This design was run with modified .lib files in place of the original ASAP7 PDK's. Gate delays, capacitances and power were changed (see the excerpt below), so these are not the results of the original ASAP7. The PDK's .lef, .gds and wire RC files are unchanged.

File: config.mk
export PLATFORM = asap7
export DESIGN_NAME = ps2_host_tx
export DESIGN_NICKNAME = d
export VERILOG_FILES = /design/src/rtl/ps2_pkg.sv /design/src/rtl/ps2_line_sync.sv /design/src/rtl/ps2_host_tx.sv
export SDC_FILE = /design/constraint.sdc
export NUM_CORES = 1
export LEC_CHECK = 0
export ABC_AREA = 1
export BC_NLDM_LIB_FILES = /design/modified/asap7sc7p5t_AO_RVT_FF_nldm_211120.lib /design/modified/asap7sc7p5t_INVBUF_RVT_FF_nldm_220122.lib /design/modified/asap7sc7p5t_OA_RVT_FF_nldm_211120.lib /design/modified/asap7sc7p5t_SIMPLE_RVT_FF_nldm_211120.lib /design/modified/asap7sc7p5t_SEQ_RVT_FF_nldm_220123.lib
export BUFFER_PORTS_ARGS = -buffer_cell BUFx2_ASAP7_75t_R
export CAP_MARGIN = 20
export CORE_ASPECT_RATIO = 1.5
export CORE_MARGIN = 0.75
export CORE_UTILIZATION = 41
export CORNER = BC
export CTS_CLUSTER_DIAMETER = 25
export DETAILED_ROUTE_END_ITERATION = 16
export PLACE_DENSITY_LB_ADDON = 0.15
export RECOVER_POWER = 25
export SETUP_SLACK_MARGIN = 15.0
export SYNTH_ARGS = -nofsm -noshare
export SYNTH_HDL_FRONTEND = slang
export SYNTH_SLANG_ARGS = --single-unit
File: constraint.sdc
# times in ps, capacitances in fF
create_clock -name clk -period 125 [get_ports clk]
set_input_delay 18.75 -clock clk [delete_from_list [all_inputs] [get_ports clk]]
set_output_delay 18.75 -clock clk [all_outputs]
set_load 1 [all_outputs]
File: src/rtl/ps2_pkg.sv
// rtl/ps2_pkg.sv - shared state type, frame constants and parity helper for the PS/2 host path
package ps2_pkg;

   // Host transmit sequencer states, in the order a frame walks through them.
   typedef enum logic [2:0] {
      IDLE      = 3'd0,
      INHIBIT   = 3'd1,
      RELEASE   = 3'd2,
      SEND      = 3'd3,
      ACK       = 3'd4,
      WAIT_IDLE = 3'd5
   } state_e;

   // Bits shifted out after the start bit: eight data bits plus parity.
   localparam int FRAME_BITS = 9;

   // Common keyboard commands and the keyboard's acknowledge byte.
   localparam logic [7:0] CMD_SET_LED = 8'hED;
   localparam logic [7:0] CMD_RESET   = 8'hFF;
   localparam logic [7:0] ACK_BYTE    = 8'hFA;

   // Odd parity: the returned bit makes the total count of ones odd.
   function automatic logic odd_parity(input logic [7:0] d);
      return ~^d;
   endfunction

endpackage

File: src/rtl/ps2_line_sync.sv
// rtl/ps2_line_sync.sv - PS/2 clock/data pin synchronizers with device-clock falling-edge pulse
module ps2_line_sync (
   input  logic clk_i,
   input  logic rst_i,
   input  logic ps2_clk_i,
   input  logic ps2_data_i,
   output logic clk_o,
   output logic data_o,
   output logic fall_o
);

   // Stage [0] is the metastability catcher; the lines idle high, so reset to 1
   // to avoid a false falling edge right after reset.
   logic [2:0] clk_sync_q;
   logic [2:0] data_sync_q;

   // Shift both raw pins through three flops each.
   always_ff @(posedge clk_i or posedge rst_i) begin
      if (rst_i) begin
         clk_sync_q  <= 3'b111;
         data_sync_q <= 3'b111;
      end else begin
         clk_sync_q  <= {clk_sync_q[1:0], ps2_clk_i};
         data_sync_q <= {data_sync_q[1:0], ps2_data_i};
      end
   end

   // The clock level is taken one stage early so the last stage can serve as
   // the "previous" sample for edge detection; data uses the full chain.
   assign clk_o  = clk_sync_q[1];
   assign fall_o = clk_sync_q[2] & ~clk_sync_q[1];
   assign data_o = data_sync_q[2];

endmodule

File: src/rtl/ps2_host_tx.sv
// rtl/ps2_host_tx.sv - PS/2 host-to-device command byte transmitter
module ps2_host_tx
   import ps2_pkg::*;
#(
   parameter int INHIBIT_CYCLES = 5000,
   parameter int TIMEOUT_CYCLES = 1000000
) (
   input  logic       clk,
   input  logic       rst,
   input  logic [7:0] tx_data,
   input  logic       tx_valid,
   output logic       tx_ready,
   input  logic       ps2_clk,
   input  logic       ps2_data,
   output logic       ps2_clk_oe,
   output logic       ps2_data_oe,
   output logic       busy,
   output logic       done,
   output logic       err
);

   localparam int INH_W = $clog2(INHIBIT_CYCLES + 1);
   localparam int TO_W  = $clog2(TIMEOUT_CYCLES + 1);
   // INHIBIT lasts INHIBIT_CYCLES-1 cycles; the RELEASE cycle supplies the last
   // cycle of clock hold-low, so the clock is pulled for INHIBIT_CYCLES in total.
   localparam logic [INH_W-1:0] INH_LAST = INH_W'(INHIBIT_CYCLES - 2);
   localparam logic [TO_W-1:0]  TO_LAST  = TO_W'(TIMEOUT_CYCLES - 1);
   localparam logic [3:0]       LAST_BIT = 4'(FRAME_BITS);

   state_e                state_q, state_d;
   logic [INH_W-1:0]      inh_cnt_q, inh_cnt_d;
   logic [TO_W-1:0]       to_cnt_q, to_cnt_d;
   logic [FRAME_BITS-1:0] shift_q, shift_d;
   logic [3:0]            bit_cnt_q, bit_cnt_d;
   logic                  clk_oe_q, clk_oe_d;
   logic                  data_oe_q, data_oe_d;
   logic                  done_q, done_d;
   logic                  err_q, err_d;

   logic sync_clk;
   logic sync_data;
   logic fall;
   logic accept;
   logic timeout_hit;

   ps2_line_sync u_sync (
      .clk_i      (clk),
      .rst_i      (rst),
      .ps2_clk_i  (ps2_clk),
      .ps2_data_i (ps2_data),
      .clk_o      (sync_clk),
      .data_o     (sync_data),
      .fall_o     (fall)
   );

   // The completion pulse cycle is already IDLE but still masks tx_ready, so a
   // new request is only taken the cycle after done/err.
   assign tx_ready    = (state_q == IDLE) && !done_q && !err_q;
   assign accept      = tx_valid && tx_ready;
   assign busy        = (state_q != IDLE);
   assign ps2_clk_oe  = clk_oe_q;
   assign ps2_data_oe = data_oe_q;
   assign done        = done_q;
   assign err         = err_q;

   // State and datapath registers; reset releases both lines immediately.
   always_ff @(posedge clk or posedge rst) begin
      if (rst) begin
         state_q   <= IDLE;
         inh_cnt_q <= '0;
         to_cnt_q  <= '0;
         shift_q   <= '0;
         bit_cnt_q <= '0;
         clk_oe_q  <= 1'b0;
         data_oe_q <= 1'b0;
         done_q    <= 1'b0;
         err_q     <= 1'b0;
      end else begin
         state_q   <= state_d;
         inh_cnt_q <= inh_cnt_d;
         to_cnt_q  <= to_cnt_d;
         shift_q   <= shift_d;
         bit_cnt_q <= bit_cnt_d;
         clk_oe_q  <= clk_oe_d;
         data_oe_q <= data_oe_d;
         done_q    <= done_d;
         err_q     <= err_d;
      end
   end

   // Next-state and next-output logic; line enables only move on transitions.
   always_comb begin
      state_d     = state_q;
      inh_cnt_d   = inh_cnt_q;
      to_cnt_d    = to_cnt_q;
      shift_d     = shift_q;
      bit_cnt_d   = bit_cnt_q;
      clk_oe_d    = clk_oe_q;
      data_oe_d   = data_oe_q;
      done_d      = 1'b0;
      err_d       = 1'b0;
      timeout_hit = 1'b0;

      // Watchdog on the device clock while the device is expected to clock.
      if (state_q == SEND || state_q == ACK || state_q == WAIT_IDLE) begin
         to_cnt_d    = fall ? '0 : to_cnt_q + TO_W'(1);
         timeout_hit = !fall && (to_cnt_q == TO_LAST);
      end

      case (state_q)
         IDLE: begin
            clk_oe_d  = 1'b0;
            data_oe_d = 1'b0;
            if (accept) begin
               shift_d   = {odd_parity(tx_data), tx_data};
               bit_cnt_d = '0;
               inh_cnt_d = '0;
               clk_oe_d  = 1'b1;
               state_d   = INHIBIT;
            end
         end

         INHIBIT: begin
            if (inh_cnt_q == INH_LAST) begin
               data_oe_d = 1'b1;
               state_d   = RELEASE;
            end else begin
               inh_cnt_d = inh_cnt_q + INH_W'(1);
            end
         end

         RELEASE: begin
            clk_oe_d = 1'b0;
            to_cnt_d = '0;
            state_d  = SEND;
         end

         SEND: begin
            if (fall) begin
               if (bit_cnt_q < LAST_BIT) begin
                  data_oe_d = ~shift_q[0];
                  shift_d   = shift_q >> 1;
               end else begin
                  data_oe_d = 1'b0;
                  state_d   = ACK;
               end
               if (bit_cnt_q != 4'hF) begin
                  bit_cnt_d = bit_cnt_q + 4'd1;
               end
            end
         end

         ACK: begin
            if (fall) begin
               if (sync_data) begin
                  err_d   = 1'b1;
                  state_d = IDLE;
               end else begin
                  state_d = WAIT_IDLE;
               end
            end
         end

         WAIT_IDLE: begin
            if (sync_clk && sync_data) begin
               done_d  = 1'b1;
               state_d = IDLE;
            end
         end

         default: begin
            clk_oe_d  = 1'b0;
            data_oe_d = 1'b0;
            state_d   = IDLE;
         end
      endcase

      if (timeout_hit) begin
         clk_oe_d  = 1'b0;
         data_oe_d = 1'b0;
         done_d    = 1'b0;
         err_d     = 1'b1;
         state_d   = IDLE;
      end
   end

endmodule

File: asap7_excerpts/config.mk
# Some lines of asap7/config.mk
# The design's config.mk overrides what is set with ?=.
export DONT_USE_CELLS          = *x1p*_ASAP7* *xp*_ASAP7*
export DONT_USE_CELLS          += SDF* ICG*
export MIN_ROUTING_LAYER       ?= M2
export MIN_CLK_ROUTING_LAYER   ?= M4
export MAX_ROUTING_LAYER       ?= M7
File: asap7_excerpts/tech.lef
# Some lines of asap7/lef/asap7_tech_1x_201209.lef
LAYER M1
  TYPE ROUTING ;
  DIRECTION VERTICAL ;
  PITCH 0.036 ;
  WIDTH 0.018 ;
END M1
LAYER M2
  TYPE ROUTING ;
  DIRECTION HORIZONTAL ;
  WIDTH 0.018 ;
  PITCH 0.045 0.036 ;
END M2
LAYER M3
  TYPE ROUTING ;
  DIRECTION VERTICAL ;
  PITCH 0.036 ;
  WIDTH 0.018 ;
END M3
LAYER M4
  TYPE ROUTING ;
  DIRECTION HORIZONTAL ;
  PITCH 0.048 ;
  WIDTH 0.024 ;
END M4
LAYER M5
  TYPE ROUTING ;
  DIRECTION VERTICAL ;
  PITCH 0.048 ;
  WIDTH 0.024 ;
END M5
LAYER M6
  TYPE ROUTING ;
  DIRECTION HORIZONTAL ;
  PITCH 0.064 ;
  WIDTH 0.032 ;
END M6
LAYER M7
  TYPE ROUTING ;
  DIRECTION VERTICAL ;
  PITCH 0.064 ;
  WIDTH 0.032 ;
  TYPE ROUTING ;
  DIRECTION VERTICAL ;
END M7
# Some lines of asap7/lef/asap7sc7p5t_28_R_1x_220121a.lef
SITE asap7sc7p5t
  CLASS CORE ;
  SIZE 0.054 BY 0.270 ;
END asap7sc7p5t
File: asap7_excerpts/setRC.tcl
# Some lines of asap7/setRC.tcl
# kohm/um and fF/um, for estimates until the routed wires are extracted.
set_layer_rc -layer M2 -resistance 4.62311E-02 -capacitance 1.84542E-01
set_layer_rc -layer M3 -resistance 3.63251E-02 -capacitance 1.53955E-01
set_layer_rc -layer M4 -resistance 2.03083E-02 -capacitance 1.89434E-01
set_layer_rc -layer M5 -resistance 1.93005E-02 -capacitance 1.71593E-01
set_layer_rc -layer M6 -resistance 1.18619E-02 -capacitance 1.76146E-01
set_layer_rc -layer M7 -resistance 1.25311E-02 -capacitance 1.47030E-01
set_wire_rc -signal -resistance 3.23151E-02 -capacitance 1.73323E-01
set_wire_rc -clock -resistance 5.13971E-02 -capacitance 1.44549E-01
File: asap7_excerpts/modified/cells.lib
/* modified .lib: these are not the original PDK's values */
/* Excerpt of the modified library that the flow read. It holds, for a selection of cell families,
   the type with the most instances after synthesis. Some cells of the worst setup path after layout
   are included. Some of that path's arcs have their delay table, with only the index points near
   the path's slews and loads. Further tables are examples, with their first few index points only.
   Units and nominal conditions, the same in each file, are given once. Other cells, attributes and
   tables are omitted. */
/* /design/modified/asap7sc7p5t_AO_RVT_FF_nldm_211120.lib (modified) */
library (asap7sc7p5t_AO_RVT_FF_nldm_211120) {
  delay_model : table_lookup;
  capacitive_load_unit (1,ff);
  leakage_power_unit : "1pW";
  time_unit : "1ps";
  voltage_unit : "1V";
  nom_voltage : 0.77;
  lu_table_template (delay_template_7x7_x1) {
    variable_1 : input_net_transition;
    variable_2 : total_output_net_capacitance;
  }
  cell (AO21x1_ASAP7_75t_R) {
    area : 0.08748;
    leakage_power () {
      value : 86.936;
    }
    pin (Y) {
      direction : output;
      function : "(A1 * A2) + (B)";
      max_capacitance : 46.08;
      timing () {
        related_pin : "A1";
        timing_sense : positive_unate;
        timing_type : combinational;
        cell_rise (delay_template_7x7_x1) {
          index_1 ("10, 20");
          index_2 ("1.44, 2.88");
          values ( \
            "12.3644, 15.613", \
            "13.5582, 16.8414" \
          );
        }
      }
    }
    pin (A1) {
      direction : input;
      capacitance : 0.644808;
    }
    pin (A2) {
      direction : input;
      capacitance : 0.65954;
    }
    pin (B) {
      direction : input;
      capacitance : 0.659842;
    }
  }
}
/* /design/modified/asap7sc7p5t_INVBUF_RVT_FF_nldm_220122.lib (modified) */
library (asap7sc7p5t_INVBUF_RVT_FF_nldm_211120) {
  lu_table_template (delay_template_7x7_x1) {
    variable_1 : input_net_transition;
    variable_2 : total_output_net_capacitance;
  }
  cell (BUFx2_ASAP7_75t_R) {
    area : 0.0729;
    leakage_power () {
      value : 64.3642;
    }
    pin (Y) {
      direction : output;
      function : "A";
      max_capacitance : 92.16;
    }
    pin (A) {
      direction : input;
      capacitance : 0.484715;
    }
  }
  cell (BUFx6f_ASAP7_75t_R) {
    area : 0.1458;
    pin (Y) {
      direction : output;
      function : "A";
      max_capacitance : 184.32;
      timing () {
        related_pin : "A";
        timing_sense : positive_unate;
        timing_type : combinational;
        cell_fall (delay_template_7x7_x1) {
          index_1 ("5, 10, 20");
          index_2 ("2.88, 5.76, 11.52, 23.04, 46.08");
          values ( \
            "7.11388, 8.10873, 9.78056, 12.7463, 18.3857", \
            "8.15271, 9.1403, 10.8245, 13.7842, 19.423", \
            "10.0288, 11.0317, 12.685, 15.6431, 21.2968" \
          );
        }
      }
    }
    pin (A) {
      direction : input;
      capacitance : 1.11985;
    }
  }
  cell (INVx1_ASAP7_75t_R) {
    area : 0.04374;
    leakage_power () {
      value : 21.8529;
    }
    pin (Y) {
      direction : output;
      function : "!A";
      max_capacitance : 46.08;
      timing () {
        related_pin : "A";
        timing_sense : negative_unate;
        timing_type : combinational;
        cell_rise (delay_template_7x7_x1) {
          index_1 ("5, 10, 20");
          index_2 ("0.72, 1.44");
          values ( \
            "2.77995, 3.83699", \
            "3.57106, 4.7371", \
            "4.69062, 6.23948" \
          );
        }
      }
    }
    pin (A) {
      direction : input;
      capacitance : 0.546973;
    }
  }
}
/* /design/modified/asap7sc7p5t_OA_RVT_FF_nldm_211120.lib (modified) */
library (asap7sc7p5t_OA_RVT_FF_nldm_211120) {
  lu_table_template (delay_template_7x7_x1) {
    variable_1 : input_net_transition;
    variable_2 : total_output_net_capacitance;
  }
  cell (OAI21x1_ASAP7_75t_R) {
    area : 0.11664;
    leakage_power () {
      value : 70.5124;
    }
    pin (Y) {
      direction : output;
      function : "(!A1 * !A2) + (!B)";
      max_capacitance : 46.08;
      timing () {
        related_pin : "A1";
        timing_sense : negative_unate;
        timing_type : combinational;
        cell_rise (delay_template_7x7_x1) {
          index_1 ("5, 10");
          index_2 ("0.72, 1.44");
          values ( \
            "5.56559, 6.96423", \
            "6.66455, 8.04124" \
          );
        }
      }
    }
    pin (A1) {
      direction : input;
      capacitance : 1.22682;
    }
    pin (A2) {
      direction : input;
      capacitance : 1.06813;
    }
    pin (B) {
      direction : input;
      capacitance : 1.3651;
    }
  }
}
/* /design/modified/asap7sc7p5t_SIMPLE_RVT_FF_nldm_211120.lib (modified) */
library (asap7sc7p5t_SIMPLE_RVT_FF_nldm_250407) {
  lu_table_template (delay_template_7x7) {
    variable_1 : input_net_transition;
    variable_2 : total_output_net_capacitance;
  }
  power_lut_template (power_template_7x7) {
    variable_1 : input_transition_time;
    variable_2 : total_output_net_capacitance;
  }
  cell (AND3x1_ASAP7_75t_R) {
    area : 0.08748;
    cell_leakage_power : 41.2687;
    leakage_power () {
      value : 41.2687;
    }
    pin (Y) {
      direction : output;
      function : "(A * B * C)";
      max_capacitance : 46.08;
      timing () {
        related_pin : "A";
        timing_sense : positive_unate;
        timing_type : combinational;
        cell_rise (delay_template_7x7) {
          index_1 ("5, 10");
          index_2 ("0.72, 1.44");
          values ( \
            "10.9034, 12.6755", \
            "11.7726, 13.5349" \
          );
        }
      }
    }
    pin (A) {
      direction : input;
      capacitance : 0.633722;
    }
    pin (B) {
      direction : input;
      capacitance : 0.594074;
    }
    pin (C) {
      direction : input;
      capacitance : 0.626054;
    }
  }
  cell (NAND2x1_ASAP7_75t_R) {
    area : 0.08748;
    cell_leakage_power : 42.3532;
    leakage_power () {
      value : 42.3532;
    }
    pin (Y) {
      direction : output;
      function : "(!A) + (!B)";
      max_capacitance : 46.08;
      timing () {
        related_pin : "A";
        timing_sense : negative_unate;
        timing_type : combinational;
        cell_fall (delay_template_7x7) {
          index_1 ("5, 10, 20");
          index_2 ("0.72, 1.44");
          values ( \
            "3.45825, 4.37322", \
            "3.9813, 4.99711", \
            "4.65512, 5.82687" \
          );
        }
      }
      timing () {
        related_pin : "B";
        timing_sense : negative_unate;
        timing_type : combinational;
        cell_rise (delay_template_7x7) {
          index_1 ("5, 10, 20");
          index_2 ("0.72, 1.44, 2.88");
          values ( \
            "3.80006, 5.07037, 7.48909", \
            "4.76036, 6.049, 8.47302", \
            "6.12818, 7.8324, 10.5315" \
          );
        }
      }
      internal_power () {
        related_pin : "B";
        rise_power (power_template_7x7) {
          index_1 ("5, 10, 20");
          index_2 ("0.72, 1.44");
          values ( \
            "0.194244, 0.212372", \
            "0.177162, 0.19289", \
            "0.171123, 0.180532" \
          );
        }
      }
    }
    pin (A) {
      direction : input;
      capacitance : 1.13293;
    }
    pin (B) {
      direction : input;
      capacitance : 1.13458;
    }
  }
  cell (NOR2x1_ASAP7_75t_R) {
    area : 0.08748;
    cell_leakage_power : 25.2301;
    leakage_power () {
      value : 25.2301;
    }
    pin (Y) {
      direction : output;
      function : "(!A * !B)";
      max_capacitance : 46.08;
      internal_power () {
        related_pin : "B";
        rise_power (power_template_7x7) {
          index_1 ("5, 10, 20");
          index_2 ("0.72, 1.44");
          values ( \
            "0.36715, 0.375634", \
            "0.357716, 0.364752", \
            "0.356049, 0.359619" \
          );
        }
      }
    }
    pin (A) {
      direction : input;
      capacitance : 1.04586;
    }
    pin (B) {
      direction : input;
      capacitance : 1.06002;
    }
  }
  cell (NOR2x2_ASAP7_75t_R) {
    area : 0.1458;
    pin (Y) {
      direction : output;
      function : "(!A * !B)";
      max_capacitance : 92.16;
      timing () {
        related_pin : "B";
        timing_sense : negative_unate;
        timing_type : combinational;
        cell_fall (delay_template_7x7) {
          index_1 ("5, 10, 20");
          index_2 ("2.88, 5.76");
          values ( \
            "5.08729, 7.38712", \
            "6.06324, 8.38979", \
            "7.62498, 10.3929" \
          );
        }
      }
    }
    pin (A) {
      direction : input;
      capacitance : 2.02398;
    }
    pin (B) {
      direction : input;
      capacitance : 2.13752;
    }
  }
  cell (OR4x1_ASAP7_75t_R) {
    area : 0.10206;
    cell_leakage_power : 64.8756;
    leakage_power () {
      value : 64.8756;
    }
    pin (Y) {
      direction : output;
      function : "(A) + (B) + (C) + (D)";
      max_capacitance : 46.08;
      timing () {
        related_pin : "A";
        timing_sense : positive_unate;
        timing_type : combinational;
        cell_rise (delay_template_7x7) {
          index_1 ("5, 10");
          index_2 ("0.72, 1.44, 2.88");
          values ( \
            "6.54492, 7.89626, 10.4306", \
            "7.48007, 8.83305, 11.3748" \
          );
        }
      }
    }
    pin (A) {
      direction : input;
      capacitance : 0.578098;
    }
    pin (B) {
      direction : input;
      capacitance : 0.540008;
    }
    pin (C) {
      direction : input;
      capacitance : 0.538854;
    }
    pin (D) {
      direction : input;
      capacitance : 0.55479;
    }
  }
  cell (TIEHIx1_ASAP7_75t_R) {
    area : 0.04374;
    cell_leakage_power : 0.423775;
    leakage_power () {
      value : 0.423775;
    }
    pin (H) {
      direction : output;
      function : "1";
    }
  }
  cell (XOR2x2_ASAP7_75t_R) {
    area : 0.16038;
    cell_leakage_power : 157.72;
    leakage_power () {
      value : 157.72;
    }
    pin (Y) {
      direction : output;
      function : "(A * !B) + (!A * B)";
      max_capacitance : 92.16;
      timing () {
        related_pin : "A";
        timing_sense : non_unate;
        timing_type : combinational;
        cell_rise (delay_template_7x7) {
          index_1 ("5, 10");
          index_2 ("1.44, 2.88, 5.76");
          values ( \
            "22.5321, 25.0538, 29.3465", \
            "23.9633, 26.4891, 30.781" \
          );
        }
      }
    }
    pin (A) {
      direction : input;
      capacitance : 0.886285;
    }
    pin (B) {
      direction : input;
      capacitance : 0.962749;
    }
  }
}
/* /design/modified/asap7sc7p5t_SEQ_RVT_FF_nldm_220123.lib (modified) */
library (asap7sc7p5t_SEQ_RVT_FF_nldm_220123) {
  lu_table_template (delay_template_7x7) {
    variable_1 : input_net_transition;
    variable_2 : total_output_net_capacitance;
  }
  power_lut_template (passive_power_template_7x1) {
    variable_1 : input_transition_time;
  }
  cell (DFFASRHQNx1_ASAP7_75t_R) {
    area : 0.37908;
    leakage_power () {
      value : 141.097;
    }
    pin (QN) {
      direction : output;
      function : "IQN";
      max_capacitance : 46.08;
      timing () {
        related_pin : "CLK";
        timing_sense : non_unate;
        timing_type : rising_edge;
        cell_fall (delay_template_7x7) {
          index_1 ("5, 10, 20");
          index_2 ("0.72, 1.44, 2.88");
          values ( \
            "25.5657, 28.3085, 32.7296", \
            "26.6382, 29.3845, 33.8061", \
            "28.5998, 31.3417, 35.7694" \
          );
        }
      }
    }
    pin (CLK) {
      direction : input;
      capacitance : 0.412585;
      internal_power () {
        when : "(!D * !RESETN * !SETN * !QN)";
        rise_power (passive_power_template_7x1) {
          index_1 ("5, 10, 20");
          values ( \
            "0.197355, 0.194499, 0.191733" \
          );
        }
      }
    }
    pin (D) {
      direction : input;
      capacitance : 0.511212;
    }
    pin (RESETN) {
      direction : input;
      capacitance : 0.658385;
    }
    pin (SETN) {
      direction : input;
      capacitance : 0.954857;
    }
    ff (IQN,IQNN) {
      clear : "!SETN";
      clocked_on : "CLK";
      next_state : "!D";
      preset : "!RESETN";
    }
  }
}
The following results are with the modified .lib, not the original.
# ---- Yosys cells after proc, flatten, opt, wreduce, memory -nomap -nowiden
# Index checks and enable logic that the tools add are counted.
dict set report word_totals {
  regBits 59
  in_bits 13
  out_inout_bits 6
  elab_cells 101
}
dict set report classes {
  n_addsub 3
  n_lt_le_gt_ge 1
  n_eq_ne 21
  n_mux 39
  bitwise 3
  reduce_logical 23
}
# op count
set op_table {}
lappend op_table {{$mux W20} 3}
lappend op_table {{$mux W9} 3}
lappend op_table {{$mux W13} 2}
lappend op_table {{$pmux W13 S2} 1}
lappend op_table {{$mux W3} 8}
lappend op_table {{$add A20 B1 Y20 const B} 1}
lappend op_table {{$eq A20 B20 Y1 const B} 1}
lappend op_table {{$pmux W3 S6} 1}
lappend op_table {{$pmux W9 S2} 1}
lappend op_table {{$ne A3 B3 Y1 const B} 5}
lappend op_table {{$mux W1} 14}
lappend op_table {{$add A13 B1 Y13 const B} 1}
lappend op_table {{$eq A13 B13 Y1 const B} 1}
lappend op_table {{$mux W4} 3}
lappend op_table {{$ne A2 B1 Y1 const B} 4}
lappend op_table {{$pmux W4 S2} 1}
lappend op_table {{$reduce_and A4 Y1} 2}
lappend op_table {{$reduce_xnor A8 Y1} 1}
lappend op_table {{$eq A3 B2 Y1 const B} 2}
lappend op_table {{$eq A3 B3 Y1 const B} 2}
lappend op_table {{$ne A2 B2 Y1 const B} 3}
lappend op_table {{$reduce_and A3 Y1} 2}
lappend op_table {{$reduce_and A6 Y1} 1}
lappend op_table {{$reduce_bool A2 Y1} 3}
lappend op_table {{other kinds (16)} 24}

# ---- Logic depth before layout (Yosys ltp)
dict set report logic_depth {
  depth_word 7
  mapped_depth 12
  mapped_depth_nobuf 11
}

# ---- Modules after synthesis
# From an unflattened synthesis, not the netlist that was laid out.
dict set report unflattened {
  cells_unflattened 439
  hier_area_um2 59.297
}
# mod instances cells_per_inst area_each_um2 seq_area_each_um2
set modules_own_cells {}
lappend modules_own_cells {ps2_host_tx 1 425 56.527 20.091}
lappend modules_own_cells {ps2_line_sync 1 14 2.770 2.274}

# ---- Worst setup path after synthesis
# OpenSTA, ideal clock, no wires.
dict set report synth_timing {
  path_type {reg2reg}
  start {reg inh_cnt_q[8]}
  end {reg inh_cnt_q[1]}
  setup_ps 10.1
  t_arrival_ps 109.9
  required_ps 114.9
  slack_ps 5.0
  stages_incl_launch_ff 10
  path_buffers 1
  synth_period_minus_slack_ps 120.0
  cell_sequence {DFFASRHQNx1 > INVx2 > NAND2x2 > NOR2x1 > NAND2x1 > OAI21x1 > NAND2x2 > BUFx6f > NOR2x1 > AO21x2}
}
dict set report synth_between {
  elab_chain_len 3
}
# element line
set synth_rtl {}
lappend synth_rtl {{start, declared} ps2_host_tx.sv:31} ;# logic [INH_W-1:0] inh_cnt_q, inh_cnt_d;
lappend synth_rtl {{start signal, assigned} ps2_host_tx.sv:80} ;# inh_cnt_q <= inh_cnt_d;
lappend synth_rtl {{$eq A13 B13 Y1} ps2_host_tx.sv:124} ;# if (inh_cnt_q == INH_LAST) begin
lappend synth_rtl {{$ne A2 B2 Y1 (no source line)} n/a}
lappend synth_rtl {{$reduce_and A3 Y1 (no source line)} n/a}
# Every way passes these cells.
# A chain may end at the register's enable or synchronous reset.

# ---- Final worst setup path
dict set report layout_timing {
  start {reg state_q[0]}
  end {reg bit_cnt_q[2]}
}
dict set report layout_between {
  elab_chain_len 6
  elab_cells_between_ends 11
  cone_classes {eq/ne: 4; mux: 1; reduce/logical: 6}
}
# element line
set layout_rtl {}
lappend layout_rtl {{start, declared} ps2_host_tx.sv:30} ;# state_e state_q, state_d;
lappend layout_rtl {{start signal, assigned} ps2_host_tx.sv:79} ;# state_q <= state_d;
lappend layout_rtl {{$logic_not A3 Y1} {ps2_host_tx.sv:58, ps2_host_tx.sv:110}}
lappend layout_rtl {{$logic_and A1 B1 Y1 (2 in a row)} ps2_host_tx.sv:58} ;# assign tx_ready = (state_q == IDLE) && !done_q && !err_q;
lappend layout_rtl {{$logic_and A1 B1 Y1} ps2_host_tx.sv:59} ;# assign accept = tx_valid && tx_ready;
lappend layout_rtl {{$ne A2 B2 Y1 (no source line)} n/a}
lappend layout_rtl {{$reduce_and A4 Y1 (no source line)} n/a}
lappend layout_rtl {{end signal, assigned} ps2_host_tx.sv:83} ;# bit_cnt_q <= bit_cnt_d;
lappend layout_rtl {{end, declared} ps2_host_tx.sv:34} ;# logic [3:0] bit_cnt_q, bit_cnt_d;
# Several ways; a longest one is shown, not always the timed one.

# ---- Use of the excerpt's cells after synthesis
# cell count total_area_um2
set synth_cells_by_type {}
lappend synth_cells_by_type {NAND2x1 104 9.098}
lappend synth_cells_by_type {NOR2x1 72 6.299}
lappend synth_cells_by_type {INVx1 67 2.931}
lappend synth_cells_by_type {DFFASRHQNx1 59 22.366}
lappend synth_cells_by_type {OAI21x1 28 3.266}
lappend synth_cells_by_type {AO21x1 18 1.575}
lappend synth_cells_by_type {AND3x1 14 1.225}
lappend synth_cells_by_type {BUFx2 11 0.802}
lappend synth_cells_by_type {XOR2x2 7 1.123}
lappend synth_cells_by_type {BUFx6f 6 0.875}
lappend synth_cells_by_type {OR4x1 5 0.510}
lappend synth_cells_by_type {NOR2x2 4 0.583}
lappend synth_cells_by_type {TIEHIx1 1 0.044}
lappend synth_cells_by_type {{other types (18)} 91 11.810}
lappend synth_cells_by_type {{all cells} 487 62.504}

# ---- Worst setup path after layout, arc by arc
# Extracted parasitics: loads include the wires, and delays are computed at the effective capacitance, not at the whole load.
dict set report layout_launch {
  path_type {reg2reg}
  launch_clock_arrival_ps 25.3
}
# cell pins edge_in_out input_wire_delay_ps input_transition_ps load_fF cell_delay_ps t_out_ps
set layout_arcs {}
lappend layout_arcs {DFFASRHQNx1 {CLK to QN} {rise to fall} 0.0 8.4 1.44 29.0 54.3}
lappend layout_arcs {BUFx3 {A to Y} {fall to fall} 0.2 13.4 3.34 10.2 64.7}
lappend layout_arcs {BUFx6f {A to Y} {fall to fall} 0.2 5.7 5.65 8.0 72.9}
lappend layout_arcs {NAND3x2 {C to Y} {fall to rise} 0.6 5.6 4.01 9.0 82.4}
lappend layout_arcs {AO21x1 {A1 to Y} {rise to rise} 0.3 13.5 2.24 14.5 97.3}
lappend layout_arcs {NOR2x2 {B to Y} {rise to fall} 0.2 13.4 5.38 8.5 105.9}
lappend layout_arcs {BUFx6f {A to Y} {fall to fall} 0.6 14.0 11.97 10.5 117.0}
lappend layout_arcs {NAND2x2 {B to Y} {fall to rise} 2.3 11.7 3.66 7.0 126.4}
lappend layout_arcs {NAND2x1 {A to Y} {rise to fall} 0.2 10.5 1.40 4.9 131.5}
lappend layout_arcs {NAND2x1 {B to Y} {fall to rise} 0.2 6.8 0.59 3.9 135.6}
dict set report layout_capture {
  t_arrival_ps 135.6
  required_ps 140.8
  slack_ps 5.2
}

The following results are with the modified .lib, not the original.
==> results_dict.tcl <==
set metrics [dict create \
    netlist_top_cells_area "DFFASRHQNx1_ASAP7_75t_R 36%, NAND2x1_ASAP7_75t_R 15%, NOR2x1_ASAP7_75t_R 10%, NAND3x1_ASAP7_75t_R 6.7%, OAI21x1_ASAP7_75t_R 5.2%" \
    final_report_setup_violation_count 0 \
    synthToLayoutAreaGrowth_pct 33.8 \
    p_per_area_nw_per_um2 46100 \
    clk_pin_slew_worst_paths_ps 9 \
    cts_htree_levels 3 \
    worst-endpoint-arrival_ps 136 \
    post_synthesis_instance_total 487 \
    worst_ep_required_time_ps 141 \
    placedInstanceArea_um2 74.3 \
    diode_count 0 \
    numPortBuffers 18 \
    failed_checks "hold timing" \
    grtUsageTotal 0.0759 \
    ir_drop_mv 14.8 \
    via_per_instance_ratio 5.55 \
    largest_net_degree_at_the_start_of_global_routing 25 \
    synth_area_um2 62.5 \
    min_period_over_period 0.958 \
    synthDominantAreaCellType "DFFASRHQNx1_ASAP7_75t_R" \
    setup_slack_of_the_worst_register_to_register_path_ps 5 \
    r2r-end "bit_cnt_q[2]$_DFFE_PP0P_" \
    postSynth.asyncResetShare 1.00 \
    fp.dieH_um 16.6 \
    ff_latch_area_um2 22.4 \
    synth.top_cell.area_share 0.358 \
    multi_input_comb_area_um2 37.7 \
    post_synth_num_cell_types 31 \
    final.min_clock_period_ps 120 \
    dr_wl_m4_um 41 \
    design.core.area_um2 149 \
    globalplace.congestion 0.555 \
    start_util 0.419 \
    first_global_vias 4231 \
    route.detailed.drc 0 \
    reg2reg_depth 9 \
    critical_path.startpoint "state_q[0]$_DFFE_PP0P_" \
    synth-warning-count 1 \
    transition_time_at_the_pin_with_the_least_slew_margin_ps 51.1 \
    syn_area_per_cell_um2 0.128 \
    row_count 55 \
    tns_ps 0 \
    min-delay-path-class "in2async" \
    flip_flop_cell_with_the_highest_count_after_synthesis "DFFASRHQNx1_ASAP7_75t_R" \
    synthTopCellsByCount "104 x NAND2x1_ASAP7_75t_R, 72 x NOR2x1_ASAP7_75t_R, 67 x INVx1_ASAP7_75t_R" \
    cts_tree "built" \
    wl_m2_um 406 \
    hold_fails_final_rpt 1 \
    floorplan.io_pins 19 \
    synth_sequential_area_ratio 0.358 \
    hpwl_um 871 \
    run_status "finished with violations" \
    drt-wirelength-per-cell_um 1.51 \
    synthMostInstantiatedCell "NAND2x1_ASAP7_75t_R" \
    routed-via-count 4305 \
    final_cell_area_um2 83.7 \
    detailedRoute.firstIterationViolations 80 \
    rsz0062_at_grt "yes" \
    critPathKind "reg2reg" \
    end_kind "flip-flop" \
    critical_path_peak_fanout 5 \
    achievable-frequency_mhz 8350 \
    synth.ff_latch_count 59 \
    hold-worst-slack_ps -0.544 \
    drt_first_pass_iters 2 \
    filler_cells_inserted 802 \
    clock_skew_ps 1.93 \
    final-max-slew-violation-count 0 \
    clkSinkCount 59 \
    cts_root_buffer "BUFx4_ASAP7_75t_R" \
    r2r_start "state_q[0]$_DFFE_PP0P_" \
    power.static_leakage_nw 34.8 \
    grt_first_pass_wirelength_um 1900 \
    drv_cap 0 \
    slew-limit-headroom 0.840 \
    tritoncts.num_buffers 9 \
    clkLatencyLatePin_ps 26 \
    dieWidth_um 11.6 \
    clockBufferDepth 2 \
    final_nets 674 \
    final_layout_size_suffix_gt1_frac 0.343 \
    setup.worst_path.start_class "flip-flop" \
    route.m3.wl_um 702 \
    die_area_um2 192 \
    global_route.overflow_total 0 \
    ant_nets 0 \
    drt_total_wl_um 1170 \
]
## routing by layer
metal,share of wire,GRT usage
M5,0.018,0.0216
M3,0.60,0.179
M2,0.35,0.149
M6,0,0
M4,0.035,0.0143
M7,0,0
## timing repair
action / 4_1_cts / 5_1_grt
resized for setup: 30 / 21
hold buffers: 5 / 0
pin swaps: 41 / 35
setup endpoints to repair: 49 / 51
endpoints found under the hold margin: 6 / 0
setup buffers: 32 / 18
cloned: 2 / 1
## stage by stage
stage / instances / utilization / hold WS [ps] / power (W) / worst slack, ps
floorplan: 545 / - / 11.8 / 0.00239 / 5.96
global placement: 702 / 0.498 / 18.3 / 0.00271 / 4.66
detailed placement: 702 / 0.498 / 18.4 / 0.00272 / 2.99
CTS: 756 / 0.542 / 0.993 / 0.00368 / 7.20
global route: 775 / 0.561 / -1.64 / 0.00401 / 1.97
finish: 775 / 0.561 / -0.544 / 0.00386 / 5.19
## power breakdown
group	switching (W)	total, W	leakage [nW]	internal, W
registers	0.000122	0.000579	4.63	0.000458
clock network	0.000222	0.000531	0.998	0.000308
logic	0.00155	0.00275	29.2	0.00119
total	0.00190	0.00386	34.8	0.00196
## cell usage in the layout, fill, tap and decap left out, types with 15 or more instances in the layout
cell                     synthesis  routed
OAI21x1_ASAP7_75t_R             28      28
NAND2x1_ASAP7_75t_R            104      87
BUFx2_ASAP7_75t_R               11      27
AO21x1_ASAP7_75t_R              18      18
BUFx6f_ASAP7_75t_R               6      29
NAND3x1_ASAP7_75t_R             26      15
NAND2x2_ASAP7_75t_R              5      23
NOR2x1_ASAP7_75t_R              72      67
TIEHIx1_ASAP7_75t_R              1      59
BUFx3_ASAP7_75t_R                4      70
INVx1_ASAP7_75t_R               67      62
DFFASRHQNx1_ASAP7_75t_R         59      59
## critical path: stages, from the launching register on
cell and delay [ps]:
DFFASRHQNx1_ASAP7_75t_R 29, BUFx3_ASAP7_75t_R 10, BUFx6f_ASAP7_75t_R 8, NAND3x2_ASAP7_75t_R 9
AO21x1_ASAP7_75t_R 14, NOR2x2_ASAP7_75t_R 8, BUFx6f_ASAP7_75t_R 11, NAND2x2_ASAP7_75t_R 7
NAND2x1_ASAP7_75t_R 5, NAND2x1_ASAP7_75t_R 4
## state kept, by name, summed over array words and instances, names as in the netlist, 3 cells and up
register,count
to_cnt_q,20
inh_cnt_q,13
shift_q,9
bit_cnt_q,4
state_q,3
u_sync.clk_sync_q,3
u_sync.data_sync_q,3
## kinds of logic (layout without fill, tap and decap cells)
logic type	after synthesis	in the layout	share of synthesized area
simple gates	254	255	0.411
buf+inv	97	216	0.0896
compound gates	65	65	0.113
flops	59	59	0.358
xor+xnor	11	11	0.0282
other cells	1	59	0.000700
## worst max path at each step
stage / slack, ps / cells after the start / end
6_report: 5 / 9 / bit_cnt_q[2]$_DFFE_PP0P_
5_1_grt: 2 / 10 / bit_cnt_q[2]$_DFFE_PP0P_
4_1_cts: 7 / 5 / tx_ready
3_5_place_dp: 3 / 8 / bit_cnt_q[0]$_DFFE_PP0P_
3_3_place_gp: 5 / 8 / bit_cnt_q[1]$_DFFE_PP0P_
2_1_floorplan: 6 / 9 / inh_cnt_q[1]$_DFFE_PP0P_
## area by class of cell
cell class	instances	share of cell area
multi-input combinational	331	0.451
sequential	59	0.267
timing repair buffer	125	0.147
inverter	75	0.0443
tap	110	0.0383
tie	59	0.0308
clock buffer	14	0.0197
timing repair inverter	1	0.00122
clock inverter	1	0.000871
Power figures use the tool's default switching activity.
